$ cat src/rtl/switch_input_unit_pkg.sv
// rtl/switch_input_unit_pkg.sv - shared IO-space constants for the switch input unit
//
// Purpose : register offsets of the switch peripheral, the switch-space page
//           selector used by the memory/IO mux, and an offset decoder.
// Ports   : none (package).
package switch_input_unit_pkg;

  localparam logic [3:0] SW_OFF_DATA = 4'h0;
  localparam logic [3:0] SW_OFF_STAT = 4'h2;
  localparam logic [3:0] SW_OFF_LIVE = 4'h4;
  localparam logic [3:0] SW_PAGE     = 4'h7;

  typedef enum logic [1:0] {
    REG_DATA = 2'd0,
    REG_STAT = 2'd1,
    REG_LIVE = 2'd2,
    REG_NONE = 2'd3
  } sw_reg_e;

  function automatic sw_reg_e decode_offset(input logic [3:0] off);
    case (off)
      SW_OFF_DATA: decode_offset = REG_DATA;
      SW_OFF_STAT: decode_offset = REG_STAT;
      SW_OFF_LIVE: decode_offset = REG_LIVE;
      default:     decode_offset = REG_NONE;
    endcase
  endfunction

endpackage

$ cat src/rtl/switch_input_unit_debounce.sv
// rtl/switch_input_unit_debounce.sv - two-flop synchronizer plus vector debouncer
//
// Purpose : synchronizes a raw asynchronous vector and accepts a new value
//           only after it has been steady for DEBOUNCE_CYCLES clocks. Any bit
//           toggling restarts the count for the whole vector.
// Ports   : clk, rst_n (async active-low), raw[WIDTH-1:0] (asynchronous in),
//           stable[WIDTH-1:0] (debounced out).
module debounce_unit
  import switch_input_unit_pkg::*;
#(
  parameter int WIDTH           = 16,
  parameter int DEBOUNCE_CYCLES = 230000,
  parameter int CNT_W           = $clog2(DEBOUNCE_CYCLES)
) (
  input  logic             clk,
  input  logic             rst_n,
  input  logic [WIDTH-1:0] raw,
  output logic [WIDTH-1:0] stable
);

  localparam logic [CNT_W-1:0] CNT_MAX = CNT_W'(DEBOUNCE_CYCLES - 1);

  logic [WIDTH-1:0] meta_q, meta_d;
  logic [WIDTH-1:0] sync_q, sync_d;
  logic [WIDTH-1:0] prev_q, prev_d;
  logic [WIDTH-1:0] stable_q, stable_d;
  logic [CNT_W-1:0] count_q, count_d;

  always_comb begin
    meta_d   = raw;
    sync_d   = meta_q;
    prev_d   = sync_q;
    stable_d = stable_q;
    count_d  = '0;
    // Count only while the synchronized value is both steady and different
    // from the accepted one; the count stops at CNT_MAX so it cannot wrap.
    if (sync_q == prev_q && sync_q != stable_q) begin
      if (count_q == CNT_MAX) begin
        stable_d = sync_q;
      end else begin
        count_d = count_q + CNT_W'(1);
      end
    end
  end

  always_ff @(posedge clk or negedge rst_n) begin
    if (!rst_n) begin
      meta_q   <= '0;
      sync_q   <= '0;
      prev_q   <= '0;
      stable_q <= '0;
      count_q  <= '0;
    end else begin
      meta_q   <= meta_d;
      sync_q   <= sync_d;
      prev_q   <= prev_d;
      stable_q <= stable_d;
      count_q  <= count_d;
    end
  end

  assign stable = stable_q;

endmodule

$ cat src/rtl/switch_input_unit.sv
// rtl/switch_input_unit.sv - memory-mapped switch/button input peripheral
//
// Purpose : debounces 16 board switches and a confirm button; a debounced
//           confirm press latches a switch snapshot and sets a read-to-clear
//           valid flag. Read data is combinational for the single-cycle load.
// Config  : SWITCH_SNAPSHOT_EN enables the button, snapshot register and
//           snap_valid; without it offset 0x0 returns the live switches.
// Ports   : clk, rst_n (async active-low), SwitchCtrl (chip select),
//           addr_low[3:0] (register offset), sw_raw[15:0], btn_confirm_raw,
//           io_rdata[15:0] (read data to mux), snap_valid (LED debug).
module switch_input_unit
  import switch_input_unit_pkg::*;
#(
  parameter int DEBOUNCE_CYCLES = 230000,
  parameter int CNT_W           = $clog2(DEBOUNCE_CYCLES)
) (
  input  logic        clk,
  input  logic        rst_n,
  input  logic        SwitchCtrl,
  input  logic [3:0]  addr_low,
  input  logic [15:0] sw_raw,
  input  logic        btn_confirm_raw,
  output logic [15:0] io_rdata,
  output logic        snap_valid
);

  logic [15:0] sw_stable;
  sw_reg_e     reg_sel;

  assign reg_sel = decode_offset(addr_low);

  debounce_unit #(
    .WIDTH           (16),
    .DEBOUNCE_CYCLES (DEBOUNCE_CYCLES),
    .CNT_W           (CNT_W)
  ) u_sw_db (
    .clk    (clk),
    .rst_n  (rst_n),
    .raw    (sw_raw),
    .stable (sw_stable)
  );

`ifdef SWITCH_SNAPSHOT_EN
  logic        btn_stable;
  logic        btn_prev_q, btn_prev_d;
  logic [15:0] snapshot_q, snapshot_d;
  logic        snap_valid_q, snap_valid_d;
  logic        confirm_pulse;
  logic        data_read;

  debounce_unit #(
    .WIDTH           (1),
    .DEBOUNCE_CYCLES (DEBOUNCE_CYCLES),
    .CNT_W           (CNT_W)
  ) u_btn_db (
    .clk    (clk),
    .rst_n  (rst_n),
    .raw    (btn_confirm_raw),
    .stable (btn_stable)
  );

  assign confirm_pulse = btn_stable & ~btn_prev_q;
  assign data_read     = SwitchCtrl && (reg_sel == REG_DATA);

  always_comb begin
    btn_prev_d   = btn_stable;
    snapshot_d   = snapshot_q;
    snap_valid_d = snap_valid_q;
    // A new snapshot beats a same-cycle read-clear; the read still sees
    // the previous snapshot because io_rdata comes from snapshot_q.
    if (confirm_pulse) begin
      snapshot_d   = sw_stable;
      snap_valid_d = 1'b1;
    end else if (data_read) begin
      snap_valid_d = 1'b0;
    end
  end

  always_ff @(posedge clk or negedge rst_n) begin
    if (!rst_n) begin
      btn_prev_q   <= 1'b0;
      snapshot_q   <= '0;
      snap_valid_q <= 1'b0;
    end else begin
      btn_prev_q   <= btn_prev_d;
      snapshot_q   <= snapshot_d;
      snap_valid_q <= snap_valid_d;
    end
  end

  assign snap_valid = snap_valid_q;

  always_comb begin
    io_rdata = '0;
    if (SwitchCtrl) begin
      case (reg_sel)
        REG_DATA: io_rdata = snapshot_q;
        REG_STAT: io_rdata = {15'b0, snap_valid_q};
        REG_LIVE: io_rdata = sw_stable;
        default:  io_rdata = '0;
      endcase
    end
  end
`else
  logic unused_btn;
  assign unused_btn = btn_confirm_raw;
  assign snap_valid = 1'b0;

  always_comb begin
    io_rdata = '0;
    if (SwitchCtrl) begin
      case (reg_sel)
        REG_DATA: io_rdata = sw_stable;
        REG_LIVE: io_rdata = sw_stable;
        default:  io_rdata = '0;
      endcase
    end
  end
`endif

endmodule

$ cat config.mk
export PLATFORM = asap7
export DESIGN_NAME = switch_input_unit
export DESIGN_NICKNAME = d
export VERILOG_FILES = /design/src/rtl/switch_input_unit_pkg.sv /design/src/rtl/switch_input_unit_debounce.sv /design/src/rtl/switch_input_unit.sv
export SDC_FILE = /design/constraint.sdc
export NUM_CORES = 1
export LEC_CHECK = 0
export BUFFER_PORTS_ARGS = -buffer_cell BUFx3_ASAP7_75t_R
export CORE_UTILIZATION = 37
export CORNER = BC
export DETAILED_ROUTE_END_ITERATION = 8
export PLACE_DENSITY = 0.6
export SETUP_SLACK_MARGIN = 20.0
export SLEW_MARGIN = 20
export SYNTH_ARGS = -nofsm -noshare
export SYNTH_HDL_FRONTEND = slang
export SYNTH_SLANG_ARGS = --single-unit
export TNS_END_PERCENT = 100
$ cat constraint.sdc
# times in ps, capacitances in fF
create_clock -name clk -period 270 [get_ports clk]
set_clock_uncertainty 10 [all_clocks]
set_input_delay 54 -clock clk [delete_from_list [all_inputs] [get_ports clk]]
set_output_delay 54 -clock clk [all_outputs]
set_load 1 [all_outputs]
==> results of run 1 <==
stage by stage:
step	area [µm²]	worst slack [ps]	std cells	hold WS, ps	power (µW)
floorplan	53.7	10.2	358	20.8	381
global placement	59.8	21.0	481	20.9	403
detailed placement	59.8	18.9	481	21.1	404
CTS	63.1	20.1	517	1.36	687
global route	63.7	25.1	524	0.255	705
finish	63.7	30.0	524	3.33	682
registers in the layout (all words and copies together) (netlist names):
name             count
u_sw_db.count_q     18
u_sw_db.meta_q      16
u_sw_db.prev_d      16
u_sw_db.prev_q      16
u_sw_db.stable      16
layer usage:
layer	vias up	global-route usage, %	wire, µm
M1	1109	-	-
M7	-	0	0
M2	1663	11.8	286
M6	0	0	0
M5	0	1.78	26
M3	128	11.7	411
M4	28	3.04	75
power groups by stage:
stage                     Combinational, µW  Clock (µW)  Sequential, µW
after detailed placement               60.7           0             343
after global placement                 60.4           0             343
after global routing                   71.8         299             334
final                                  67.5         281             333
after CTS                              66.0         287             334
after floorplan                        39.7           0             342
synth_stat cells, types with 5 or more instances:
cell type | instances | share of area [%]
AND2x2 | 6 | 1.0
OR5x1 | 6 | 1.4
OA21x2 | 17 | 3.5
XOR2x2 | 21 | 6.7
DFFASRHQNx1 | 82 | 62
OR4x1 | 11 | 2.2
INVx1 | 37 | 3.2
OAI21x1 | 5 | 1.2
NOR2x1 | 16 | 2.8
NAND2x1 | 25 | 4.4
XNOR2x2 | 16 | 5.1
AND3x1 | 11 | 1.9
BUFx2 | 7 | 1.0
cells by family after synthesis:
logic type,synth area share [%]
AND/OR/NAND/NOR,16.1
flip-flops,62.0
buffers and inverters,4.24
XOR/XNOR,12.2
AO/OA/AOI/OAI,5.32
other,0.174
cell type report:
cell class              instances  area (µm²)  share of cell area (%)
clock inverters                 5       0.671                    1.05
tie cells                      83        3.63                    5.70
flip-flops and latches         82        31.1                    48.8
repair buffers                 73        6.20                    9.73
multi-input cells             149        16.9                    26.5
clock buffers                  11        1.17                    1.83
inverters                      37        1.62                    2.54
well taps                      84        2.45                    3.85
what timing repair did:
item | 4_1_cts | 5_1_grt
pin swaps | 0 | 2
hold endpoints to repair | 16 | 5
hold buffers | 16 | 5
setup buffers | 4 | 2
setup endpoints to repair | 1 | 10
final timing paths:
kind,startpoint,to,slack [ps],depth (start not counted)
max,u_sw_db.count_q[1],u_sw_db.count_q[17],30,6
min,sw_raw[1],u_sw_db.meta_q[1],3,2
max reg2reg,u_sw_db.count_q[1],u_sw_db.count_q[17],30,6
min reg2reg,u_sw_db.meta_q[6],u_sw_db.prev_d[6],19,1
max in group asynchronous,rst_n,u_sw_db.count_q[6],172,2
min in group asynchronous,rst_n,u_sw_db.meta_q[8],5,1
==> results.toml, run 1 <==
[outcome]
status = "finished clean"

[layout]
antenna_cells = 0
postLayoutCoreUtil_pct = 48.4
final_cell_mix = "82 x DFFASRHQNx1, 82 x TIEHIx1, 50 x BUFx3"
nets = 459
drive_gt1_share_pct = 35.0
synthToLayoutAreaGrowth_pct = 26.9
fill_cells = 664

[grt]
grt_pass1_wl_um = 1310
gr-total-overflow = 0
globalRouteTotalUtil_pct = 5.76
grt_start_max_net_pins = 45
grt_pass1_vias = 2865

[sta]
slew_violations = 0
max_freq_mhz = 4170
rsz0062_at_grt = "no"
tightest_slew_ps = 105
slew_headroom_pct = 67.1
period_needed_ps = 240
tns_ps = 0
fin_crit_sh_pct = 88.9
setup_viol = 0
hold_viol_final = 0

[detailed_routing]
dr.pass1.iters = 5
wl_per_cell_um = 1.52
totalWireLength_um = 798
drtIter0Drc = 77
via_count = 2928
vias_per_cell = 5.59
antenna_left = 0
drcViolationCount = 0

[critical_path]
crit_slowest_cell = "DFFASRHQNx1"
path_buf_inv = 0
crit_arrival_ps = 265
endpoint_kind = "flip-flop"
path_cells = "OR5x1 > OR5x1 > OR4x1 > OR3x1 > XOR2x2 > AND2x4"
path_common_cell = "OR5x1"
startpoint_type = "flip-flop"
cp_max_fo = 4
timing_worst_setup_path_type = "reg -> reg"
required_ps = 295
slowest_delay_ps = 50
cpLargestDelayFamily = "simple AND/OR/NAND/NOR gates"

[cts]
cts-root-buf = "BUFx4"
clkSinkCount = 82
clock_latency_ps = 49
path_clk_slew_ps = 20
cts_buffers = 9
cts_resized = 0
htreeDepth = 3
cts_tree = "built"
ctsLongestPathBuffers = 2

[die]
fp.dieW_um = 13.6
coreArea_um2 = 132
num_rows = 42
ios = 41
die_y_um = 13.6
dieArea_um2 = 186
initial_utilization_pct = 38.1

[yosys]
synth-seq-area-share_pct = 62.0
synth.avg_cell_area_um2 = 0.181
yosysUniqueCellTypes = 23
synth_ff_type = "DFFASRHQNx1"
synth_seq_cells = 82
syn-cell-area_um2 = 50.2
synth_cells = 277
ys_async_sr_fraction_pct = 100
yosysWarningCount = 1

[pwr]
clockPowerShare_pct = 41.2
power_frac_comb_pct = 9.9
p_leak_uw = 0.0295
powerDensity_nw_per_um2 = 10700
irDropWorstVdd_mv = 3.76
seqPwrFrac_pct = 48.9
p_int_uw = 473
p_sw_uw = 209
p_sw_share_pct = 30.7

[min_path]
hold_class = "in -> reg"

[place]
gp_congestion = 0.544
port-buffer-count = 37
dp_hpwl_um = 569

[job]
cap_violations = 0
(Power assumes the default switching activity.)
==> run 2, diff against run 1 <==
--- a/config.mk
+++ b/config.mk
@@ -14,5 +14,7 @@
 export SLEW_MARGIN = 20
 export SYNTH_ARGS = -nofsm -noshare
 export SYNTH_HDL_FRONTEND = slang
+export SYNTH_HIERARCHICAL = 1
+export SYNTH_MINIMUM_KEEP_SIZE = 0
 export SYNTH_SLANG_ARGS = --single-unit
 export TNS_END_PERCENT = 100
==> run 2 against run 1 <==
Effect of this change:
- synthesized cell count is 6.5% higher
- via count up 5.2%
- area after synthesis is 2.9% higher
- count of clock-buffer cells in the layout grew 3
- first-iteration DRC count decreased by 25%
- non-clock buffer count decreased by 4
- sequential cell count did not move
- highest routed layer unchanged
==> results.toml, run 2 <==
[outcome]
status = "finished clean"

[grt]
grt_start_max_net_pins = 38
globalRouteTotalUtil_pct = 5.94
grt_pass1_wl_um = 1440
grt_pass1_vias = 2963
gr-total-overflow = 0

[yosys]
yosysWarningCount = 33
yosys-top-cells-count = "82 x DFFASRHQNx1, 52 x INVx1, 19 x OR3x1, 19 x XOR2x2, 17 x XNOR2x2"
synth_seq_cells = 82
synth-seq-area-share_pct = 60.2
synth.most_common_cell = "DFFASRHQNx1"
ys_async_sr_fraction_pct = 100
synth.avg_cell_area_um2 = 0.175
synth_cells = 295
synth_comb_area_leader = "simple AND/OR/NAND/NOR gates"
syn-cell-area_um2 = 51.6
yosysUniqueCellTypes = 31
synth_xor_area_share_pct = 11.5
synth_compound_area_share_pct = 4.24
synthSimpleGateAreaFrac_pct = 17.9
synth_ff_type = "DFFASRHQNx1"
synth.area.top_cells = "DFFASRHQNx1 60%, XOR2x2 5.9%, XNOR2x2 5.3%, INVx1 4.4%, AND4x2 3.6%"
synth_top_area_cell = "DFFASRHQNx1"
synth_top_area_share_pct = 60.2
synthAdderAreaFrac_pct = 0

[sta]
fin_crit_sh_pct = 90.9
slew_headroom_pct = 71.6
tns_ps = 0
rsz0062_at_grt = "yes"
setup_viol = 0
slew_violations = 0
period_needed_ps = 245
tightest_slew_ps = 90.7
hold_viol_final = 0
max_freq_mhz = 4080

[detailed_routing]
dr.pass1.iters = 4
via_count = 3079
drtIter0Drc = 58
vias_per_cell = 5.73
antenna_left = 0
totalWireLength_um = 882
wl_per_cell_um = 1.64
drcViolationCount = 0

[cts]
cts_buffers = 9
htreeDepth = 3
ctsLongestPathBuffers = 2
cts_tree = "built"
path_clk_slew_ps = 18
clkSinkCount = 82
cts-root-buf = "BUFx4"
clock_latency_ps = 48

[layout]
stdcell_area_um2 = 64.6
largest_register_ffs = 18
final_cell_mix = "82 x DFFASRHQNx1, 82 x TIEHIx1, 52 x INVx1"
fill_cells = 701
regArea_um2 = 31.1
regMostFlops = "u_sw_db/count_q"
multiInputGateArea_um2 = 17.4
nets = 471
drive_gt1_share_pct = 37.7
antenna_cells = 0
synthToLayoutAreaGrowth_pct = 25.2

[pwr]
p_leak_uw = 0.0319
irDropWorstVdd_mv = 3.90
powerDensity_nw_per_um2 = 10900
total_power_uw = 702

[die]
dieArea_um2 = 191
coreArea_um2 = 137
num_rows = 43
ios = 41
fp.dieW_um = 13.8
die_y_um = 13.8
initial_utilization_pct = 37.8

[critical_path]
timing_worst_setup_path_type = "reg -> reg"
startpoint_type = "flip-flop"
required_ps = 294
reg2regPathDepth = 6
cp_max_fo = 4
crit_arrival_ps = 270
endpoint_kind = "flip-flop"

[place]
gp_congestion = 0.542
placed_area_um2 = 61.1
dp_hpwl_um = 613
port-buffer-count = 37

[min_path]
hold_class = "in -> reg"
holdPathStages = 2

[job]
cap_violations = 0
-- run 2: cell type report --
class                      instances  share of cell area, %
sequential                        82                   48.1
multi-input combinational        149                   27.0
timing repair buffer              69                   9.14
tie                               83                   5.62
tap                               86                   3.88
inverter                          53                   3.61
clock buffer                      14                   2.55
clock inverter                     1                  0.135
-- run 2: path summary, 6_finish.rpt --
kind,endpoint,slack [ps],from
worst max-delay path,u_sw_db/count_q[17],25,u_sw_db/count_q[1]
worst min-delay path,u_sw_db/meta_q[14],4,sw_raw[14]
worst max register to register,u_sw_db/count_q[17],25,u_sw_db/count_q[1]
worst min register to register,u_sw_db/prev_d[1],18,u_sw_db/meta_q[1]
max in group asynchronous,u_sw_db/meta_q[7],178,rst_n
min in group asynchronous,u_sw_db/meta_q[15],11,rst_n
-- run 2: logic make-up (layout without fill, tap and decap cells) --
group / after synthesis / in the layout
buffers and inverters: 62 / 137
DFF: 82 / 82
AOI/OAI and AO/OA: 21 / 21
xor gates and xnor gates: 37 / 37
other: 2 / 83
and+or+nand+nor: 91 / 91
-- run 2: power by group --
group | switching [µW] | total (µW) | internal, µW
Clock | 149 | 298 | 149
Sequential | 8.94 | 334 | 325
Combinational | 36.9 | 70.5 | 33.6
-- run 2: timing repair --
item                                    CTS  global route
gates resized for setup                   1             1
setup buffers                             3             3
hold endpoints to repair                 19             0
pin swaps                                 2             3
hold buffers                             17             0
endpoints found under the setup margin   14            31
gates cloned                              0             0
-- run 2: stage by stage --
step / hold WS [ps] / instances / setup slack, ps / utilization (%)
4_1_cts: 3.42 / 534 / 19.8 / 47.1
2_1_floorplan: 20.8 / 376 / 9.12 / -
3_3_place_gp: 21.0 / 499 / 9.43 / 44.7
3_5_place_dp: 21.1 / 499 / 7.77 / 44.7
5_1_grt: 0.687 / 537 / 20.0 / 47.3
6_report: 4.35 / 537 / 24.7 / 47.3
-- run 2: critical path, cell delays in order (launching register included) --
cell	delay (ps)
DFFASRHQNx1	45
OR5x2	42
OR5x2	41
OR4x2	34
OR4x1	32
XNOR2x1	12
AND2x4	15
-- run 2: layer usage --
metal  wire (µm)  global-route usage (%)
M7             0                       0
M6             0                       0
M5            25                    1.76
M4            61                    2.78
M3           450                    11.6
M2           345                    13.2
==> run 3, diff against run 2 <==
==> constraint.sdc (replaced) <==
# times in ps, capacitances in fF
create_clock -name clk -period 270 [get_ports clk]
set_clock_uncertainty 10 [all_clocks]
set_input_delay 27 -clock clk [delete_from_list [all_inputs] [get_ports clk]]
set_output_delay 27 -clock clk [all_outputs]
set_load 1 [all_outputs]
==> run 3 against run 2 <==
Effect of this change:
- combinational power increased by 18%
- die area did not move
- via count is 6.3% higher
- first-iteration DRC count grew 64%
- the run now ends with negative hold slack unresolved
- non-clock buffer count rose by 41
- sequential cell count unchanged
- fmax shrank 0.82%
- global-route usage hardly changed
- critical path depth stayed put
- worst setup slack lost 2.0 ps
- largest power group is now the clock network
==> results.toml, run 3 (same netlist as run 2, synthesis figures left out) <==
[outcome]
status = "complete, but fails checks"
violations = "negative hold slack"

[die]
fp.dieW_um = 13.8
die_y_um = 13.8
ios = 41
initial_utilization_pct = 37.8
num_rows = 43
coreArea_um2 = 137
dieArea_um2 = 191

[critical_path]
crit_slowest_cell = "DFFASRHQNx1"
r2r-start = "u_sw_db/count_q[2]"
path_buf_inv = 0
cp_max_fo = 5
startpoint_type = "flip-flop"
timing_worst_setup_path_type = "reg -> reg"
required_ps = 294
cpLargestDelayFamily = "simple AND/OR/NAND/NOR gates"
cp-startpoint = "u_sw_db/count_q[2]"
endpoint_kind = "flip-flop"
slowest_delay_ps = 47
path_cells = "OR5x2 > OR5x2 > OR4x2 > OR4x1 > XNOR2x1 > AND2x4"
path_common_cell = "OR5x2"
crit_arrival_ps = 272

[cts]
cts-root-buf = "BUFx4"
ctsLongestPathBuffers = 2
htreeDepth = 3
clkSinkCount = 82
clock_latency_ps = 48
cts_tree = "built"
path_clk_slew_ps = 18
cts_buffers = 9

[pwr]
powerDensity_nw_per_um2 = 11300
p_sw_share_pct = 26.7
p_leak_uw = 0.0335
seqPwrFrac_pct = 43.8
power_frac_comb_pct = 10.9
p_int_uw = 560
irDropWorstVdd_mv = 4.24
p_sw_uw = 204
clockPowerShare_pct = 45.4

[layout]
postLayoutCoreUtil_pct = 49.6
nets = 512
final_cell_mix = "82 x DFFASRHQNx1, 82 x TIEHIx1, 63 x BUFx2"
final_cells = 579
largest_register_ffs = 18
drive_gt1_share_pct = 43.0
antenna_cells = 0
synthToLayoutAreaGrowth_pct = 31.4
regMostFlops = "u_sw_db/count_q"

[sta]
slew_headroom_pct = 32.3
max_freq_mhz = 4040
tightest_slew_ps = 217
setup_viol = 0
tns_ps = 0
rsz0062_at_grt = "yes"
fin_crit_sh_pct = 91.6
holdWs_ps = -6.09
hold_viol_final = 11
period_needed_ps = 247
slew_violations = 0

[job]
cap_violations = 0

[grt]
grt_pass1_wl_um = 1450
gr-total-overflow = 0
grt_pass1_vias = 3205
globalRouteTotalUtil_pct = 5.96
grt_start_max_net_pins = 83

[detailed_routing]
totalWireLength_um = 874
wl_per_cell_um = 1.51
drtIter0Drc = 95
dr.pass1.iters = 3
antenna_left = 0
vias_per_cell = 5.65
drcViolationCount = 0
via_count = 3272

[place]
gp_congestion = 0.539
dp_hpwl_um = 569
port-buffer-count = 37
dp_cells = 497

[min_path]
hold_class = "in -> async"
[run 3: cell count changes in the layout (fill, tap and decap cells not counted), sizes merged]
| cell | change |
|---|---|
| BUF | +41 |
| INV | +1 |
[run 3: path summary, 6_finish.rpt]
| check | cells after the start | slack [ps] | endpoint |
|---|---|---|---|
| setup / recovery | 6 | 23 | u_sw_db/count_q[17] |
| hold / removal | 1 | -6 | u_sw_db/meta_q[15] |
| setup reg to reg | 6 | 23 | u_sw_db/count_q[17] |
| hold reg to reg | 1 | 19 | u_sw_db/prev_d[1] |
| max in group asynchronous | 1 | 200 | u_sw_db/prev_d[7] |
| min in group clk | 4 | 2 | u_sw_db/meta_q[2] |
[run 3: power by group through the flow]
stage	combinational [µW]	clock [µW]	sequential, µW
2_1_floorplan	43.1	0	342
3_3_place_gp	62.8	0	343
3_5_place_dp	62.9	0	343
4_1_cts	80.7	354	335
5_1_grt	88.0	369	335
6_report	83.2	347	334
[run 3: repair_timing]
item / 4_1_cts / 5_1_grt
pin swaps: 3 / 2
cloned: 0 / 0
gates resized for setup: 1 / 2
endpoints found under the hold margin: 16 / 7
endpoints found under the setup margin: 11 / 18
hold buffers: 56 / 7
setup buffers: 2 / 1
[run 3: metrics by stage]
stage,power [µW],setup slack (ps),instance area (µm²)
floorplan,385,9.12,55.2
global placement,406,15.5,60.8
detailed placement,406,15.5,60.8
CTS,770,17.4,67.2
global route,792,16.9,67.9
finish,764,22.7,67.9
[run 3: cell type report]
| class | count | area, µm² |
|---|---|---|
| inverters | 53 | 2.33 |
| tie cells | 83 | 3.63 |
| fillers | 718 | 68.8 |
| clock inverters | 2 | 0.160 |
| well taps | 86 | 2.51 |
| clock buffers | 14 | 1.97 |
| repair buffers | 110 | 8.73 |
| multi-input cells | 149 | 17.4 |
| flip-flops and latches | 82 | 31.1 |
[run 3: routing by layer]
layer / part of all wire, % / global-route usage, % / wire, µm
M3: 49 / 11.6 / 427
M7: 0 / 0 / 0
M4: 4.9 / 1.73 / 43
M5: 3.5 / 2.65 / 31
M6: 0 / 0 / 0
M2: 43 / 13.5 / 372
